### src/rtl/ad9231_cfg_sequencer.sv
// AD9231 SPI configuration sequencer: runs the boot register table after reset,
// serves runtime host register writes and gates the ADC data-capture path.
// A single 24-bit write serializer is shared by boot, restart and host traffic.
`timescale 1ns/1ps
module ad9231_cfg_sequencer #(
    parameter int unsigned CLK_DIV   = 10,
    parameter int unsigned CS_GAP    = 20,
    parameter logic [7:0]  REG14_VAL = 8'h20,
    parameter logic [7:0]  REG2E_VAL = 8'h00
) (
    input  logic        clk_200m,
    input  logic        rst,
    input  logic        restart,
    input  logic        host_req,
    input  logic [12:0] host_addr,
    input  logic [7:0]  host_data,
    output logic        host_ack,
    output logic        spi_sclk,
    output logic        spi_csb,
    output logic        spi_sdio,
    output logic        busy,
    output logic        cfg_done,
    output logic        adc_read_enable
);

    localparam int unsigned DIV_W = $clog2(CLK_DIV) + 1;
    localparam int unsigned GAP_W = (CS_GAP > 1) ? $clog2(CS_GAP) : 1;
    localparam logic [DIV_W-1:0] DIV_LAST = DIV_W'(CLK_DIV - 1);
    localparam logic [DIV_W-1:0] DIV_ZERO = {DIV_W{1'b0}};
    localparam logic [DIV_W-1:0] DIV_ONE  = DIV_W'(1);
    localparam logic [GAP_W-1:0] GAP_LAST = GAP_W'(CS_GAP - 1);
    localparam logic [GAP_W-1:0] GAP_ZERO = {GAP_W{1'b0}};
    localparam logic [GAP_W-1:0] GAP_ONE  = GAP_W'(1);
    localparam logic [4:0]       BIT_LAST = 5'd23;

    typedef enum logic [2:0] {
        SEQ_IDLE = 3'd0,
        SEQ_BOOT = 3'd1,
        SEQ_RUN  = 3'd2,
        SEQ_HOST = 3'd3,
        SEQ_ACK  = 3'd4
    } seq_state_t;

    typedef enum logic [2:0] {
        SER_IDLE = 3'd0,
        SER_LEAD = 3'd1,
        SER_HIGH = 3'd2,
        SER_LOW  = 3'd3,
        SER_TAIL = 3'd4,
        SER_GAP  = 3'd5
    } ser_state_t;

    // Frame word for the entry the sequencer is about to launch:
    // R/W=0, W1:W0=00, 13-bit address, 8-bit data.
    function automatic logic [23:0] frame_word(input seq_state_t st,
                                               input logic [1:0]  idx,
                                               input logic [12:0] haddr,
                                               input logic [7:0]  hdata);
        logic [12:0] a;
        logic [7:0]  d;
        a = 13'h0FF;
        d = 8'h01;
        case (st)
            SEQ_BOOT: begin
                case (idx)
                    2'd0:    begin a = 13'h014; d = REG14_VAL; end
                    2'd1:    begin a = 13'h02E; d = REG2E_VAL; end
                    default: begin a = 13'h0FF; d = 8'h01;     end
                endcase
            end
            SEQ_HOST: begin
                if (idx == 2'd0) begin
                    a = haddr;
                    d = hdata;
                end else begin
                    a = 13'h0FF;
                    d = 8'h01;
                end
            end
            default: begin
                a = 13'h0FF;
                d = 8'h01;
            end
        endcase
        return {1'b0, 2'b00, a, d};
    endfunction

    seq_state_t        state_q, state_d;
    logic [1:0]        idx_q, idx_d;
    logic              issued_q, issued_d;
    logic              done_seen_q, done_seen_d;
    logic              cfg_done_q, cfg_done_d;
    logic              busy_q, busy_d;
    logic              adc_en_q, adc_en_d;
    logic              host_ack_q, host_ack_d;

    ser_state_t        ser_q, ser_d;
    logic [DIV_W-1:0]  div_q, div_d;
    logic [4:0]        bit_q, bit_d;
    logic [GAP_W-1:0]  gap_q, gap_d;
    logic [22:0]       shift_q, shift_d;
    logic              sclk_q, sclk_d;
    logic              csb_q, csb_d;
    logic              sdio_q, sdio_d;
    logic              fr_done_q, fr_done_d;

    logic              fr_start_s;
    logic [23:0]       fr_word_s;
    logic              ser_ready_s;
    logic              frame_over_s;
    logic              host_last_s;

    // The serializer accepts a new frame once idle or in the last gap cycle,
    // so back-to-back frames see exactly CS_GAP cycles of chip-select high.
    assign ser_ready_s  = (ser_q == SER_IDLE) || ((ser_q == SER_GAP) && (gap_q == GAP_LAST));
    assign frame_over_s = issued_q && (done_seen_q || fr_done_q) && ser_ready_s;
    assign host_last_s  = (idx_q == 2'd1) || (host_addr == 13'h0FF);

    // Sequencer next state: boot table, run, host write with optional transfer frame.
    always_comb begin
        state_d     = state_q;
        idx_d       = idx_q;
        issued_d    = issued_q;
        done_seen_d = done_seen_q | fr_done_q;
        cfg_done_d  = cfg_done_q;
        fr_start_s  = 1'b0;
        case (state_q)
            SEQ_IDLE: begin
                state_d     = SEQ_BOOT;
                idx_d       = 2'd0;
                issued_d    = 1'b0;
                done_seen_d = 1'b0;
            end
            SEQ_BOOT: begin
                if (!issued_q) begin
                    if (ser_ready_s) begin
                        fr_start_s  = 1'b1;
                        issued_d    = 1'b1;
                        done_seen_d = 1'b0;
                    end else begin
                        fr_start_s  = 1'b0;
                    end
                end else if (frame_over_s) begin
                    if (idx_q == 2'd2) begin
                        cfg_done_d  = 1'b1;
                        state_d     = SEQ_RUN;
                        issued_d    = 1'b0;
                        done_seen_d = 1'b0;
                    end else begin
                        idx_d       = idx_q + 2'd1;
                        fr_start_s  = 1'b1;
                        done_seen_d = 1'b0;
                    end
                end else begin
                    fr_start_s = 1'b0;
                end
            end
            SEQ_HOST: begin
                if (!issued_q) begin
                    if (ser_ready_s) begin
                        fr_start_s  = 1'b1;
                        issued_d    = 1'b1;
                        done_seen_d = 1'b0;
                    end else begin
                        fr_start_s  = 1'b0;
                    end
                end else if (frame_over_s) begin
                    if (host_last_s) begin
                        state_d     = SEQ_ACK;
                        issued_d    = 1'b0;
                        done_seen_d = 1'b0;
                    end else begin
                        idx_d       = 2'd1;
                        fr_start_s  = 1'b1;
                        done_seen_d = 1'b0;
                    end
                end else begin
                    fr_start_s = 1'b0;
                end
            end
            SEQ_ACK: begin
                state_d  = SEQ_RUN;
                issued_d = 1'b0;
            end
            SEQ_RUN: begin
                // restart wins over a simultaneous host request; the request stays pending
                if (restart) begin
                    state_d    = SEQ_BOOT;
                    idx_d      = 2'd0;
                    cfg_done_d = 1'b0;
                    issued_d   = 1'b0;
                end else if (host_req) begin
                    state_d  = SEQ_HOST;
                    idx_d    = 2'd0;
                    issued_d = 1'b0;
                end else begin
                    state_d = SEQ_RUN;
                end
            end
            default: begin
                state_d     = SEQ_IDLE;
                idx_d       = 2'd0;
                issued_d    = 1'b0;
                done_seen_d = 1'b0;
            end
        endcase
        // Outputs follow the next state so they change on the same edge as the state.
        busy_d     = (state_d == SEQ_BOOT) || (state_d == SEQ_HOST) || (state_d == SEQ_ACK);
        adc_en_d   = (state_d == SEQ_RUN);
        host_ack_d = (state_d == SEQ_ACK);
        fr_word_s  = frame_word(state_d, idx_d, host_addr, host_data);
    end

    // Serializer next state: lead-in, 24 SCLK periods, tail, then chip-select gap.
    always_comb begin
        ser_d     = ser_q;
        div_d     = div_q;
        bit_d     = bit_q;
        gap_d     = gap_q;
        shift_d   = shift_q;
        sclk_d    = sclk_q;
        csb_d     = csb_q;
        sdio_d    = sdio_q;
        fr_done_d = 1'b0;
        case (ser_q)
            SER_IDLE: begin
                if (fr_start_s) begin
                    shift_d = fr_word_s[22:0];
                    sdio_d  = fr_word_s[23];
                    csb_d   = 1'b0;
                    div_d   = DIV_ZERO;
                    bit_d   = 5'd0;
                    ser_d   = SER_LEAD;
                end else begin
                    ser_d = SER_IDLE;
                end
            end
            SER_LEAD: begin
                if (div_q == DIV_LAST) begin
                    div_d  = DIV_ZERO;
                    sclk_d = 1'b1;
                    ser_d  = SER_HIGH;
                end else begin
                    div_d = div_q + DIV_ONE;
                end
            end
            SER_HIGH: begin
                // falling SCLK edge: present the next bit
                if (div_q == DIV_LAST) begin
                    div_d   = DIV_ZERO;
                    sclk_d  = 1'b0;
                    sdio_d  = shift_q[22];
                    shift_d = {shift_q[21:0], 1'b0};
                    ser_d   = SER_LOW;
                end else begin
                    div_d = div_q + DIV_ONE;
                end
            end
            SER_LOW: begin
                if (div_q == DIV_LAST) begin
                    div_d = DIV_ZERO;
                    if (bit_q == BIT_LAST) begin
                        ser_d = SER_TAIL;
                    end else begin
                        bit_d  = bit_q + 5'd1;
                        sclk_d = 1'b1;
                        ser_d  = SER_HIGH;
                    end
                end else begin
                    div_d = div_q + DIV_ONE;
                end
            end
            SER_TAIL: begin
                if (div_q == DIV_LAST) begin
                    div_d     = DIV_ZERO;
                    csb_d     = 1'b1;
                    sdio_d    = 1'b0;
                    fr_done_d = 1'b1;
                    gap_d     = GAP_ZERO;
                    ser_d     = SER_GAP;
                end else begin
                    div_d = div_q + DIV_ONE;
                end
            end
            SER_GAP: begin
                if (gap_q == GAP_LAST) begin
                    if (fr_start_s) begin
                        shift_d = fr_word_s[22:0];
                        sdio_d  = fr_word_s[23];
                        csb_d   = 1'b0;
                        div_d   = DIV_ZERO;
                        bit_d   = 5'd0;
                        ser_d   = SER_LEAD;
                    end else begin
                        ser_d = SER_IDLE;
                    end
                end else begin
                    gap_d = gap_q + GAP_ONE;
                end
            end
            default: begin
                ser_d  = SER_IDLE;
                csb_d  = 1'b1;
                sclk_d = 1'b0;
                sdio_d = 1'b0;
            end
        endcase
    end

    // State and output registers; reset idles the SPI pins immediately, even mid-frame.
    always_ff @(posedge clk_200m or posedge rst) begin
        if (rst) begin
            state_q     <= SEQ_IDLE;
            idx_q       <= 2'd0;
            issued_q    <= 1'b0;
            done_seen_q <= 1'b0;
            cfg_done_q  <= 1'b0;
            busy_q      <= 1'b0;
            adc_en_q    <= 1'b0;
            host_ack_q  <= 1'b0;
            ser_q       <= SER_IDLE;
            div_q       <= DIV_ZERO;
            bit_q       <= 5'd0;
            gap_q       <= GAP_ZERO;
            shift_q     <= 23'd0;
            sclk_q      <= 1'b0;
            csb_q       <= 1'b1;
            sdio_q      <= 1'b0;
            fr_done_q   <= 1'b0;
        end else begin
            state_q     <= state_d;
            idx_q       <= idx_d;
            issued_q    <= issued_d;
            done_seen_q <= done_seen_d;
            cfg_done_q  <= cfg_done_d;
            busy_q      <= busy_d;
            adc_en_q    <= adc_en_d;
            host_ack_q  <= host_ack_d;
            ser_q       <= ser_d;
            div_q       <= div_d;
            bit_q       <= bit_d;
            gap_q       <= gap_d;
            shift_q     <= shift_d;
            sclk_q      <= sclk_d;
            csb_q       <= csb_d;
            sdio_q      <= sdio_d;
            fr_done_q   <= fr_done_d;
        end
    end

    assign host_ack        = host_ack_q;
    assign spi_sclk        = sclk_q;
    assign spi_csb         = csb_q;
    assign spi_sdio        = sdio_q;
    assign busy            = busy_q;
    assign cfg_done        = cfg_done_q;
    assign adc_read_enable = adc_en_q;

endmodule

### config.mk
export PLATFORM = ihp-sg13g2
export DESIGN_NAME = ad9231_cfg_sequencer
export DESIGN_NICKNAME = d
export VERILOG_FILES = /design/src/rtl/ad9231_cfg_sequencer.sv
export SDC_FILE = /design/constraint.sdc
export NUM_CORES = 1
export LEC_CHECK = 0
export BUFFER_PORTS_ARGS = -buffer_cell sg13g2_buf_2
export CAP_MARGIN = 5
export CORE_MARGIN = 24
export CORE_UTILIZATION = 65
export CTS_BUF_LIST = sg13g2_buf_2 sg13g2_buf_4 sg13g2_buf_8
export CTS_CLUSTER_SIZE = 6
export DETAILED_ROUTE_END_ITERATION = 7
export PLACE_DENSITY = 0.89
export SKIP_CTS_REPAIR_TIMING = 1
export SYNTH_ARGS = -nofsm -noshare
export SYNTH_HDL_FRONTEND = slang
export SYNTH_SLANG_ARGS = --single-unit
### constraint.sdc
create_clock -name clk_200m -period 3.26 [get_ports clk_200m]
set_input_delay 0.326 -clock clk_200m [delete_from_list [all_inputs] [get_ports clk_200m]]
set_output_delay 0.326 -clock clk_200m [all_outputs]
set_load 0.03 [all_outputs]
### Yosys cells after proc, flatten, opt, wreduce, memory -nomap -nowiden

Index checks and enable logic that the tools add are counted.

* bits in registers: 56
* input port bits: 25

* add/sub/neg operators: 4
* eq/ne operators: 32
* multiplexer cells: 86
* bitwise gates (word level): 4
* reduce and logical (&&, ||, !) cells: 31

Operator list (count)
* $mux W23: 3
* $pmux W23 S3: 1
* $mux W5: 9
* $mux W3: 12
* $mux W1: 33
* $pmux W8 S2: 2
* $pmux W5 S3: 2
* $pmux W13 S2: 1
* $ne A2 B2 Y1 const B: 10
* $eq A3 B2 Y1 const B: 6
* $mux W2: 9
* $pmux W3 S6: 1
* $add A5 B1 Y5 const B: 3
* $pmux W3 S5: 1
* $reduce_and A5 Y1: 3
* $eq A13 B8 Y1 const B: 1
* $mux W13: 1
* $eq A3 B3 Y1 const B: 4
* $pmux W6 S2: 1
* $eq A5 B5 Y1 const B: 2
* $pmux W5 S2: 1
* $eq A3 B1 Y1 const B: 3
* $reduce_and A3 Y1: 3
* $reduce_bool A3 Y1: 3
* 24 further kinds: 42

### Longest topological paths before layout

Gate-level depths: netlist (run 1).

* depth in word-level cells: 13
* mapped depth: 10

### Worst setup path before layout (run 1)

Ideal clock, no wire load.

* path kind: input-to-reg
* start: input host_addr[0]
* end: register shift_q[16]
* arrival time: 1.340 ns
* required time: 3.132 ns
* path slack: 1.792 ns
* cell stages on the path: 9
* path buffers: 2
* cell sequence: nand4_1 -> nor3_2 -> a221oi_1 -> a22oi_1 -> buf_2 -> and3_2 -> buf_8 -> nand4_1 -> a22oi_1

* longest elaborated chain between the ends: 12
* elaborated cells on any way between the ends: 22

RTL lines
* start, declared: RTL line 15 `input logic [12:0] host_addr,`
* $eq A13 B8 Y1 *: RTL line 117 `assign host_last_s = (idx_q == 2'd1) || (host_addr == 13'h0FF);`
* $logic_or A1 B1 Y1 *: RTL line 117
* $mux W2: RTL line 168 `if (host_last_s) begin`
* $mux W2: RTL line 167 `end else if (frame_over_s) begin`
* $mux W2: RTL line 159 `if (!issued_q) begin`
* $pmux W2 S4: RTL line 127 `case (state_q)`
* $logic_not A2 Y1: RTL line 72 `if (idx == 2'd0) begin`
* $mux W13: RTL line 72
* $pmux W13 S2: RTL line 63 `case (st)`
* $mux W23 *: RTL line 227, 287
* $mux W23: RTL line 286 `if (gap_q == GAP_LAST) begin`
* $pmux W23 S3 *: RTL line 225 `case (ser_q)`
* end signal, assigned: RTL line 343 `shift_q <= shift_d;`
* end, declared: RTL line 101 `logic [22:0] shift_q, shift_d;`

Mark *: on every way between the ends. The rest lies on a longest branch, timed or not. The select of a mux whose other input is x is not followed.
A chain may end at the register's enable or synchronous reset.

### Final worst setup path (run 1)

* start: register state_q[1]
* end: register shift_q[1]

* longest elaborated chain between the ends: 9
* elaborated cells on any way between the ends: 22

RTL lines
* start, declared: RTL line 88 `seq_state_t state_q, state_d;`
* start signal, assigned: RTL line 331 `state_q <= state_d;`
* $mux W3, on equally long branches: RTL line 168, 144
* $mux W3, on equally long branches: RTL line 167, 143
* $mux W3, on equally long branches: RTL line 159, 135
* $pmux W3 S5: RTL line 127
* $eq A3 B2 Y1 or $eq A3 B1 Y1 (tied branches): RTL line 63
* $pmux W8 S2: RTL line 63
* $mux W23 *: RTL line 227, 287
* $mux W23: RTL line 286
* $pmux W23 S3 *: RTL line 225

Marks and branches as above.

==> key figures, run 1 <==
Outcome
  • Status: completed

Die
  • Die area: 20400 um^2
  • N_taps: 0
  • Chip width: 143 um
  • Initial Util: 68.1%
  • Core Area: 8580 um^2
  • Cell Rows: 24
  • IO Count: 32
  • Die H: 143 um

STA
  • Setup-failing EPs final: 0
  • Total negative setup slack: 0 ps
  • Max Clock Freq: 485 MHz
  • Slew Viols, Final: 0
  • Hold Fails Final Rpt: 0
  • Unrepaired setup endpoints after global routing: false
  • Worst clock skew: 3.33 ps
  • Max-fanout violation count: 0
  • Max-slew headroom: 80.0%
  • Minimum clock period: 2060 ps
  • Final worst slack: 1200 ps
  • Hold WS: 264 ps
  • Actual slew at the worst max-slew pin: 501 ps
  • Period utilisation layout: 63.2%

Global routing
  • First-pass GRT wire length: 17800 um
  • GR Util All Layers: 7.61%
  • Number of global-route vias before repair: 2892
  • Largest net degree at the start of global routing: 9
  • Total gr overflow: 0
  • Antenna violations before repair: 0

Worst setup path
  • CP peak stage delay: 290 ps
  • RR Startpoint: state_q[1]
  • Required time of the critical path: 3360 ps
  • Slowest stage cell, crit path: a22oi_1
  • R2R depth: 9
  • RR Endpoint: shift_q[1]
  • Top delay family on crit path: simple AND/OR/NAND/NOR gates
  • Buffer and inverter count on the worst path: 3
  • Crit. End Element: register
  • Crit Path Class: reg2reg
  • Kind of start point of the critical path: register
  • CP arrival: 2160 ps
  • R2R setup slack: 1200 ps
  • Critical path startpoint: state_q[1]
  • CP Max Fanout: 8
  • CP cell instances: inv_1 > buf_1 > nor4_1 > a221oi_1 > a22oi_1 > and3_2 > buf_1 > nand4_1 > a22oi_1

Power
  • Pwr dens: 182 nW/um^2
  • Cell leakage power: 179 nW
  • Maximum vdd ir drop: 2170 uV

Place
  • Place WS: 1260 ps
  • Post-DP HPWL: 8520 um
  • GPL Wtd Cong: 0.477
  • Port Buf Inserts: 31
  • Post-place instance area: 6110 um^2

Clock network
  • Clock Tree Root: buf_4
  • TritonCTS Buffers: 9
  • CTS tree: built
  • Clock transition at the registers of the reported paths: 50 ps
  • Clk sinks: 55
  • Clk buf depth: 2
  • Worst-Skew Late Latency: 230 ps
  • CTS H-tree depth: 3

Final layout
  • Most frequent cells in the layout: dfrbpq_1 (55), o21ai_1 (41), inv_1 (38), nand2_1 (31), buf_2 (31)
  • Final Util: 72.9%
  • Fillers: 388
  • Fin nets: 460
  • Most common cell after layout, fill and taps aside: dfrbpq_1
  • ANT cells: 0
  • Area grow syn2layout: 7.02%
  • Share of cells above drive strength 1: 12.7%
  • Post-Layout Inst Area: 6250 um^2

Synth
  • Mapped Cells: 384
  • Mapped cell area: 5840 um^2
  • Sequential element share of the synthesized area: 46.1%
  • Ys flop type: dfrbpq_1
  • Total number of yosys warnings: 1
  • Register bit total from synthesis: 55
  • Synthesized net count: 409
  • Synth Area per Inst: 15.2 um^2
  • Netlist cell types: 36

Detailed routing
  • Initial DRC count: 360
  • Drt pass-1 iters: 5
  • Metal3 wire length: 4290 um
  • Metal2 wire length: 5970 um
  • Vias/cell: 6.88
  • Total wire length: 10900 um
  • Post-DR wirelength/cell: 25.2 um
  • Number of remaining DRC errors: 0
  • Routed Antenna Nets: 0
  • DR vias: 2987
  • Routed wl Metal4: 671 um

Worst hold path
  • Hold Crit Class: in2reg
  • Hold_sp: host_data[7]
  • Worst hold path depth: 3
  • Hold EP: shift_q[7]

Job
  • MaxCap Viol Count: 0
state kept, by name, indices dropped and copies added, names as in the netlist:
| register | flops |
|---|---|
| done_seen_q | 1 |
| host_ack | 1 |
| issued_q | 1 |
| fr_done_q | 1 |
| ser_q | 3 |
| state_q | 2 |
| busy | 1 |
| spi_sdio | 1 |
| adc_read_enable | 1 |
| cfg_done | 1 |
| idx_q | 2 |
| shift_q | 23 |
| bit_q | 5 |
| div_q | 5 |
| spi_sclk | 1 |
| spi_csb | 1 |
| gap_q | 5 |
per-layer routing:
layer	GRT usage (%)	share of wire, %
Metal5	0	0.018
Metal2	20.7	55
Metal4	0.690	6.1
Metal3	10.3	39
worst max path at each step:
stage               cells past startpoint         endpoint  slack (ps)
global placement                        9         bit_q[0]        1430
finish                                  9       shift_q[1]        1200
global route                            9       shift_q[1]        1030
CTS                                     9       shift_q[1]        1250
floorplan                               1  adc_read_enable        1760
detailed placement                      9       shift_q[1]        1260
area by class of cell:
| cell class | instances | area, um^2 | area share [%] |
|---|---|---|---|
| clock buffer | 9 | 131 | 2.09 |
| multi-input combinational | 272 | 2730 | 43.6 |
| inverter | 38 | 209 | 3.34 |
| timing repair buffer | 59 | 484 | 7.75 |
| clock inverter | 1 | 5.44 | 0.0871 |
| sequential | 55 | 2690 | 43.1 |
worst register-to-register path: cells and delay by family, from the launching register on:
kind | cells | stage delay (ps)
buf+inv | 3 | 500
flops | 1 | 260
compound gates | 3 | 510
simple gates | 3 | 640
stage by stage:
stage / instances / total power [mW]
2_1_floorplan: 384 / 0.894
3_3_place_gp: 424 / 0.909
3_5_place_dp: 424 / 0.910
4_1_cts: 434 / 1.14
5_1_grt: 434 / 1.17
6_report: 434 / 1.13
cell usage after synthesis, types with 5 or more instances:
cell type  number  area (um^2)
nand2_1        31          225
o21ai_1        41          372
buf_2           6         54.4
inv_1          37          201
nand4_1        18          196
nand3_1        14          127
nor2b_1         7         63.5
dfrbpq_1       55         2690
xor2_1          5         72.6
a221oi_1        7          102
nor3_1         13          118
a21oi_1        22          200
a22oi_1        23          250
buf_1           7         50.8
a21o_1         11          140
nand2b_1       10         90.7
and2_1         10         90.7
nor2_1         22          160
power by group:
part	switching [mW]	internal [mW]
combinational	0.0167	0.0120
clock	0.134	0.103
sequential	0.00000195	0.869
total	0.151	0.984
logic make-up (layout without fill, tap and decap cells):
group                  after synthesis  after routing  share of synthesized area, %
XOR/XNOR                             7              7                          1.74
AO/OA/AOI/OAI                      109            109                          19.4
multiplexers                         3              3                         0.932
AND/OR/NAND/NOR                    153            153                          24.6
buffers and inverters               57            107                          7.18
flip-flops                          55             55                          46.1
Power figures use the tool's default switching activity.
==> inputs of run 2 (changes only) <==
Settings changed: CORE_UTILIZATION 65 to 61, PLACE_DENSITY 0.89 to 0.84.
Clock period 3.26 ns to 2 ns, I/O delays scaled along.
==> run 2 against run 1 <==
Net effect: register-to-register slack worse by 970 ps; fmax grew 16%; non-clock buffer count up 5; flip-flop and latch count unchanged; critical endpoint is now shift_q[6].
==> key figures, run 2 (synthesis results as in run 1) <==
Global routing
  • Antenna violations before repair: 0 (unchanged)
  • Number of global-route vias before repair: 2877 (-0.52%)
  • GR Util All Layers: 6.87% (-0.73 points)
  • Largest net degree at the start of global routing: 9 (unchanged)
  • First-pass GRT wire length: 17300 um (-2.6%)
  • Total gr overflow: 0 (unchanged)

Power
  • Pwr dens: 294 nW/um^2 (+62%)
  • Power, Total: 1.85 mW (+63%)
  • Cell leakage power: 215 nW (+20%)
  • Maximum vdd ir drop: 4680 uV (+120%)

Clock network
  • CTS tree: built
  • Clock Tree Root: buf_4
  • Clock transition at the registers of the reported paths: 50 ps (about the same)
  • Worst-Skew Late Latency: 230 ps (about the same)
  • Clk sinks: 55 (unchanged)
  • CTS H-tree depth: 3 (unchanged)
  • Clk buf depth: 2 (unchanged)
  • TritonCTS Buffers: 9 (unchanged)

Final layout
  • Max reg flops: 23 (unchanged)
  • Largest Register: shift_q
  • Fillers: 451 (+16%)
  • Fin nets: 465 (+1.1%)
  • Most common cell after layout, fill and taps aside: dfrbpq_1
  • Share of cells above drive strength 1: 13.2% (+0.54 points)
  • Area grow syn2layout: 7.92%
  • ANT cells: 0 (unchanged)
  • Most frequent cells in the layout: dfrbpq_1 (55), o21ai_1 (41), inv_1 (38), buf_2 (32), nand2_1 (31)

STA
  • Actual slew at the worst max-slew pin: 417 ps (-83.8 ps)
  • Unrepaired setup endpoints after global routing: false
  • Hold Fails Final Rpt: 0 (unchanged)
  • Setup-failing EPs final: 0 (unchanged)
  • Max Clock Freq: 564 MHz (+16%)
  • Slew Viols, Final: 0 (unchanged)
  • Worst clock skew: 6.77 ps (+3.44 ps)
  • Minimum clock period: 1770 ps (-288 ps)
  • Total negative setup slack: 0 ps (unchanged)
  • Max-fanout violation count: 0 (unchanged)
  • Max-slew headroom: 83.4% (+3.3 points)
  • Period utilisation layout: 88.7% (+25 points)

Worst setup path
  • CP arrival: 1880 ps (-280 ps)
  • Required time of the critical path: 2100 ps (-1260 ps)
  • CP Max Fanout: 8 (unchanged)
  • Crit Path Class: reg2reg
  • Crit. End Element: register
  • Kind of start point of the critical path: register

Detailed routing
  • DR vias: 2953 (-1.1%)
  • Vias/cell: 6.73 (-2.3%)
  • Drt pass-1 iters: 4 (-1)
  • Post-DR wirelength/cell: 24.3 um (-3.5%)
  • Total wire length: 10700 um (-2.4%)
  • Initial DRC count: 253 (-30%)
  • Routed Antenna Nets: 0 (unchanged)
  • Number of remaining DRC errors: 0 (unchanged)

Place
  • Post-DP HPWL: 8390 um (-1.5%)
  • Port Buf Inserts: 31 (unchanged)
  • GPL Wtd Cong: 0.475 (-0.38%)

Worst hold path
  • Hold Crit Class: in2reg

Die
  • Core Area: 9210 um^2 (+7.3%)
  • Cell Rows: 25 (+4.2%)
  • N_taps: 0 (unchanged)
  • Die area: 21300 um^2 (+4.3%)
  • IO Count: 32 (unchanged)
  • Die H: 146 um (+2.1%)
  • Chip width: 146 um (+2.1%)
  • Initial Util: 63.4% (-4.7 points)

Outcome
  • Status: completed

Job
  • MaxCap Viol Count: 0 (unchanged)
## run 2: cell types whose count changed in the layout (fill, tap and decap cells not counted), sizes merged
cell,previous run,this run
buf,68,73
## run 2: path summary, 6_finish.rpt
path / cells past startpoint / to / start / slack [ps]
worst max-delay path: 8 / shift_q[6] / ser_q[2] / 230
worst min-delay path: 3 / shift_q[3] / host_data[3] / 140
worst max register to register: 8 / shift_q[6] / ser_q[2] / 230
worst min register to register: 2 / cfg_done / cfg_done / 290
max in group asynchronous: 4 / shift_q[14] / rst / 1140
min in group asynchronous: 2 / div_q[4] / rst / 320
## run 2: layer usage
metal | routed length (um) | global-route usage (%)
Metal2 | 5680 | 18.4
Metal3 | 4390 | 9.98
Metal4 | 565 | 0.171
Metal5 | 33 | 0
## run 2: worst max-delay path: stages, from the launching register on
cell	delay (ps)
dfrbpq_1	220
nor2b_2	200
and4_1	240
o21ai_1	150
mux2_1	180
and3_2	190
buf_1	180
nand4_1	170
a22oi_1	110
## run 2: final cells by class
type | instances | area (um^2) | area share (%)
clock inverters | 1 | 5.44 | 0.0864
repair buffers | 64 | 537 | 8.52
flip-flops and latches | 55 | 2690 | 42.7
multi-input cells | 272 | 2730 | 43.3
clock buffers | 9 | 131 | 2.07
inverters | 38 | 209 | 3.31
## run 2: metrics by stage
step	cell area, um^2	cells	hold slack, ps	setup WS (ps)	util, %
2_1_floorplan	5840	384	262	623	-
3_3_place_gp	6170	429	267	355	67.0
3_5_place_dp	6170	429	279	280	67.0
4_1_cts	6300	439	129	253	68.5
5_1_grt	6300	439	126	28.5	68.5
6_report	6300	439	141	227	68.5
## run 2: report_power, final
part           switching, mW  internal [mW]
sequential        0.00000343           1.42
combinational         0.0267         0.0198
clock                  0.219          0.167
total                  0.246           1.60
==> inputs of run 3 (changes only) <==
Settings changed: RECOVER_POWER from default to 25, REMOVE_ABC_BUFFERS from default to 1.
==> run 3 against run 2 <==
Net effect: register-to-register slack got worse by 40 ps; design area rose by 0.92%; non-clock buffer count rose by 9; utilization rose by 0.63 points; combinational power grew 2%; cell count up 2.1%; fmax shrank 2.3%; via count grew 1.3%; flip-flop and latch count unchanged; clock power is 1% lower; critical endpoint is now shift_q[9]; largest power group unchanged.
==> key figures, run 3 (synthesis results as in run 1) <==
STA
  • Max-slew headroom: 84.2% (+0.78 points)
  • Max Clock Freq: 551 MHz (-2.3%)
  • Minimum clock period: 1810 ps (+40.9 ps)
  • Slew Viols, Final: 0 (unchanged)
  • Max-fanout violation count: 0 (unchanged)
  • Period utilisation layout: 90.7% (+2.0 points)
  • Total negative setup slack: 0 ps (unchanged)
  • Unrepaired setup endpoints after global routing: false
  • Worst clock skew: 4.09 ps (-2.67 ps)
  • Actual slew at the worst max-slew pin: 397 ps (-19.7 ps)
  • Setup-failing EPs final: 0 (unchanged)
  • Hold Fails Final Rpt: 0 (unchanged)

Clock network
  • CTS tree: built
  • TritonCTS Buffers: 9 (unchanged)
  • Clock transition at the registers of the reported paths: 50 ps (about the same)
  • Clock Tree Root: buf_4
  • Clk sinks: 55 (unchanged)
  • CTS H-tree depth: 3 (unchanged)
  • Clk buf depth: 2 (unchanged)
  • Worst-Skew Late Latency: 230 ps (about the same)

Die
  • Core Area: 9210 um^2 (unchanged)
  • Chip width: 146 um (unchanged)
  • Cell Rows: 25 (unchanged)
  • Initial Util: 63.4% (unchanged)
  • IO Count: 32 (unchanged)
  • Die H: 146 um (unchanged)
  • N_taps: 0 (unchanged)
  • Die area: 21300 um^2 (unchanged)

Power
  • Cell leakage power: 210 nW (-2.6%)
  • Pwr dens: 290 nW/um^2 (-1.1%)
  • Maximum vdd ir drop: 2530 uV (-46%)
  • Power, Total: 1.85 mW (-0.22%)

Detailed routing
  • Drt pass-1 iters: 4 (unchanged)
  • DR vias: 2991 (+1.3%)
  • Metal2 wire length: 5820 um (+2.4%)
  • Number of remaining DRC errors: 0 (unchanged)
  • Routed Antenna Nets: 0 (unchanged)
  • Post-DR wirelength/cell: 24.4 um (+0.40%)
  • Routed wl Metal4: 496 um (-12%)
  • Initial DRC count: 319 (+26%)
  • Vias/cell: 6.68 (-0.75%)
  • Metal3 wire length: 4580 um (+4.3%)
  • Total wire length: 10900 um (+2.5%)

Worst setup path
  • RR Endpoint: shift_q[9]
  • RR Startpoint: ser_q[2]
  • R2R setup slack: 190 ps (-40 ps)
  • Required time of the critical path: 2110 ps (about the same)
  • CP peak stage delay: 250 ps (about the same)
  • R2R depth: 8 (unchanged)
  • Most common cell on crit path: o21ai_1
  • Crit. End Element: register
  • CP cell instances: nor2b_2 > and4_1 > o21ai_1 > mux2_1 > and3_2 > buf_1 > and2_1 > o21ai_1
  • Kind of start point of the critical path: register
  • CP arrival: 1920 ps (+40 ps)
  • CP Max Fanout: 8 (unchanged)
  • Slowest stage cell, crit path: and4_1
  • Crit Path Class: reg2reg

Worst hold path
  • Hold Crit Class: in2reg
  • Hold EP: shift_q[3]
  • Worst hold path depth: 3 (unchanged)
  • Hold_sp: host_data[3]

Global routing
  • GR Util All Layers: 7.18% (+0.31 points)
  • Largest net degree at the start of global routing: 9 (unchanged)
  • First-pass GRT wire length: 18100 um (+4.7%)
  • Antenna violations before repair: 0 (unchanged)
  • Total gr overflow: 0 (unchanged)
  • Number of global-route vias before repair: 2976 (+3.4%)

Final layout
  • Max reg flops: 23 (unchanged)
  • Largest Register: shift_q
  • ANT cells: 0 (unchanged)
  • Share of cells above drive strength 1: 12.7% (-0.49 points)
  • Final Util: 69.1% (+0.63 points)
  • Most frequent cells in the layout: dfrbpq_1 (55), o21ai_1 (41), buf_1 (40), inv_1 (38), buf_2 (32)
  • Non-Filler Instances: 448 (+2.1%)
  • Fin nets: 474 (+1.9%)
  • Area grow syn2layout: 8.92%
  • Most common cell after layout, fill and taps aside: dfrbpq_1

Place
  • Inst Count DP: 436 (+1.6%)
  • Port Buf Inserts: 31 (unchanged)
  • GPL Wtd Cong: 0.475 (about the same)
  • Post-DP HPWL: 8650 um (+3.1%)

Outcome
  • Status: completed

Job
  • MaxCap Viol Count: 0 (unchanged)
## run 3: worst max path at each step
stage | from | end | slack, ps | depth (start not counted)
2_1_floorplan | ser_q[2] | div_q[3] | 410 | 7
3_3_place_gp | state_q[1] | shift_q[4] | 310 | 9
3_5_place_dp | ser_q[2] | shift_q[20] | 210 | 9
4_1_cts | ser_q[2] | shift_q[9] | 180 | 10
5_1_grt | ser_q[2] | shift_q[9] | 70 | 8
6_report | ser_q[2] | shift_q[9] | 190 | 8
## run 3: cell type report
cell class	count	area [um^2]
clock buffers	9	131
clock inverters	1	5.44
fillers	447	2850
inverters	38	209
multi-input cells	272	2730
flip-flops and latches	55	2690
repair buffers	73	595
## run 3: layer usage
layer,GRT usage [%],part of all wire (%),up-vias
Metal1,-,-,1532
Metal5,0,0.31,-
Metal2,19.3,53,1353
Metal4,0.214,4.5,2
Metal3,10.3,42,104
## run 3: where the power goes
group / switching (mW) / total, mW / internal, mW
Combinational: 0.0268 / 0.0472 / 0.0203
Sequential: 0.00000351 / 1.42 / 1.42
Clock: 0.214 / 0.382 / 0.167
## run 3: critical path, delay by kind of cell, from the launching register on
| family | cells | cell delay (ps) |
|---|---|---|
| AOI/OAI and AO/OA | 2 | 250 |
| muxes | 1 | 190 |
| and+or+nand+nor | 4 | 830 |
| DFF | 1 | 230 |
| buffers and inverters | 1 | 180 |
## run 3: through the flow
step | hold WS [ps] | instance area [um^2] | setup WS [ps]
4_1_cts | 125 | 6340 | 179
2_1_floorplan | 262 | 5630 | 410
5_1_grt | 115 | 6360 | 71.6
3_3_place_gp | 272 | 6210 | 309
6_report | 138 | 6360 | 186
3_5_place_dp | 281 | 6210 | 206
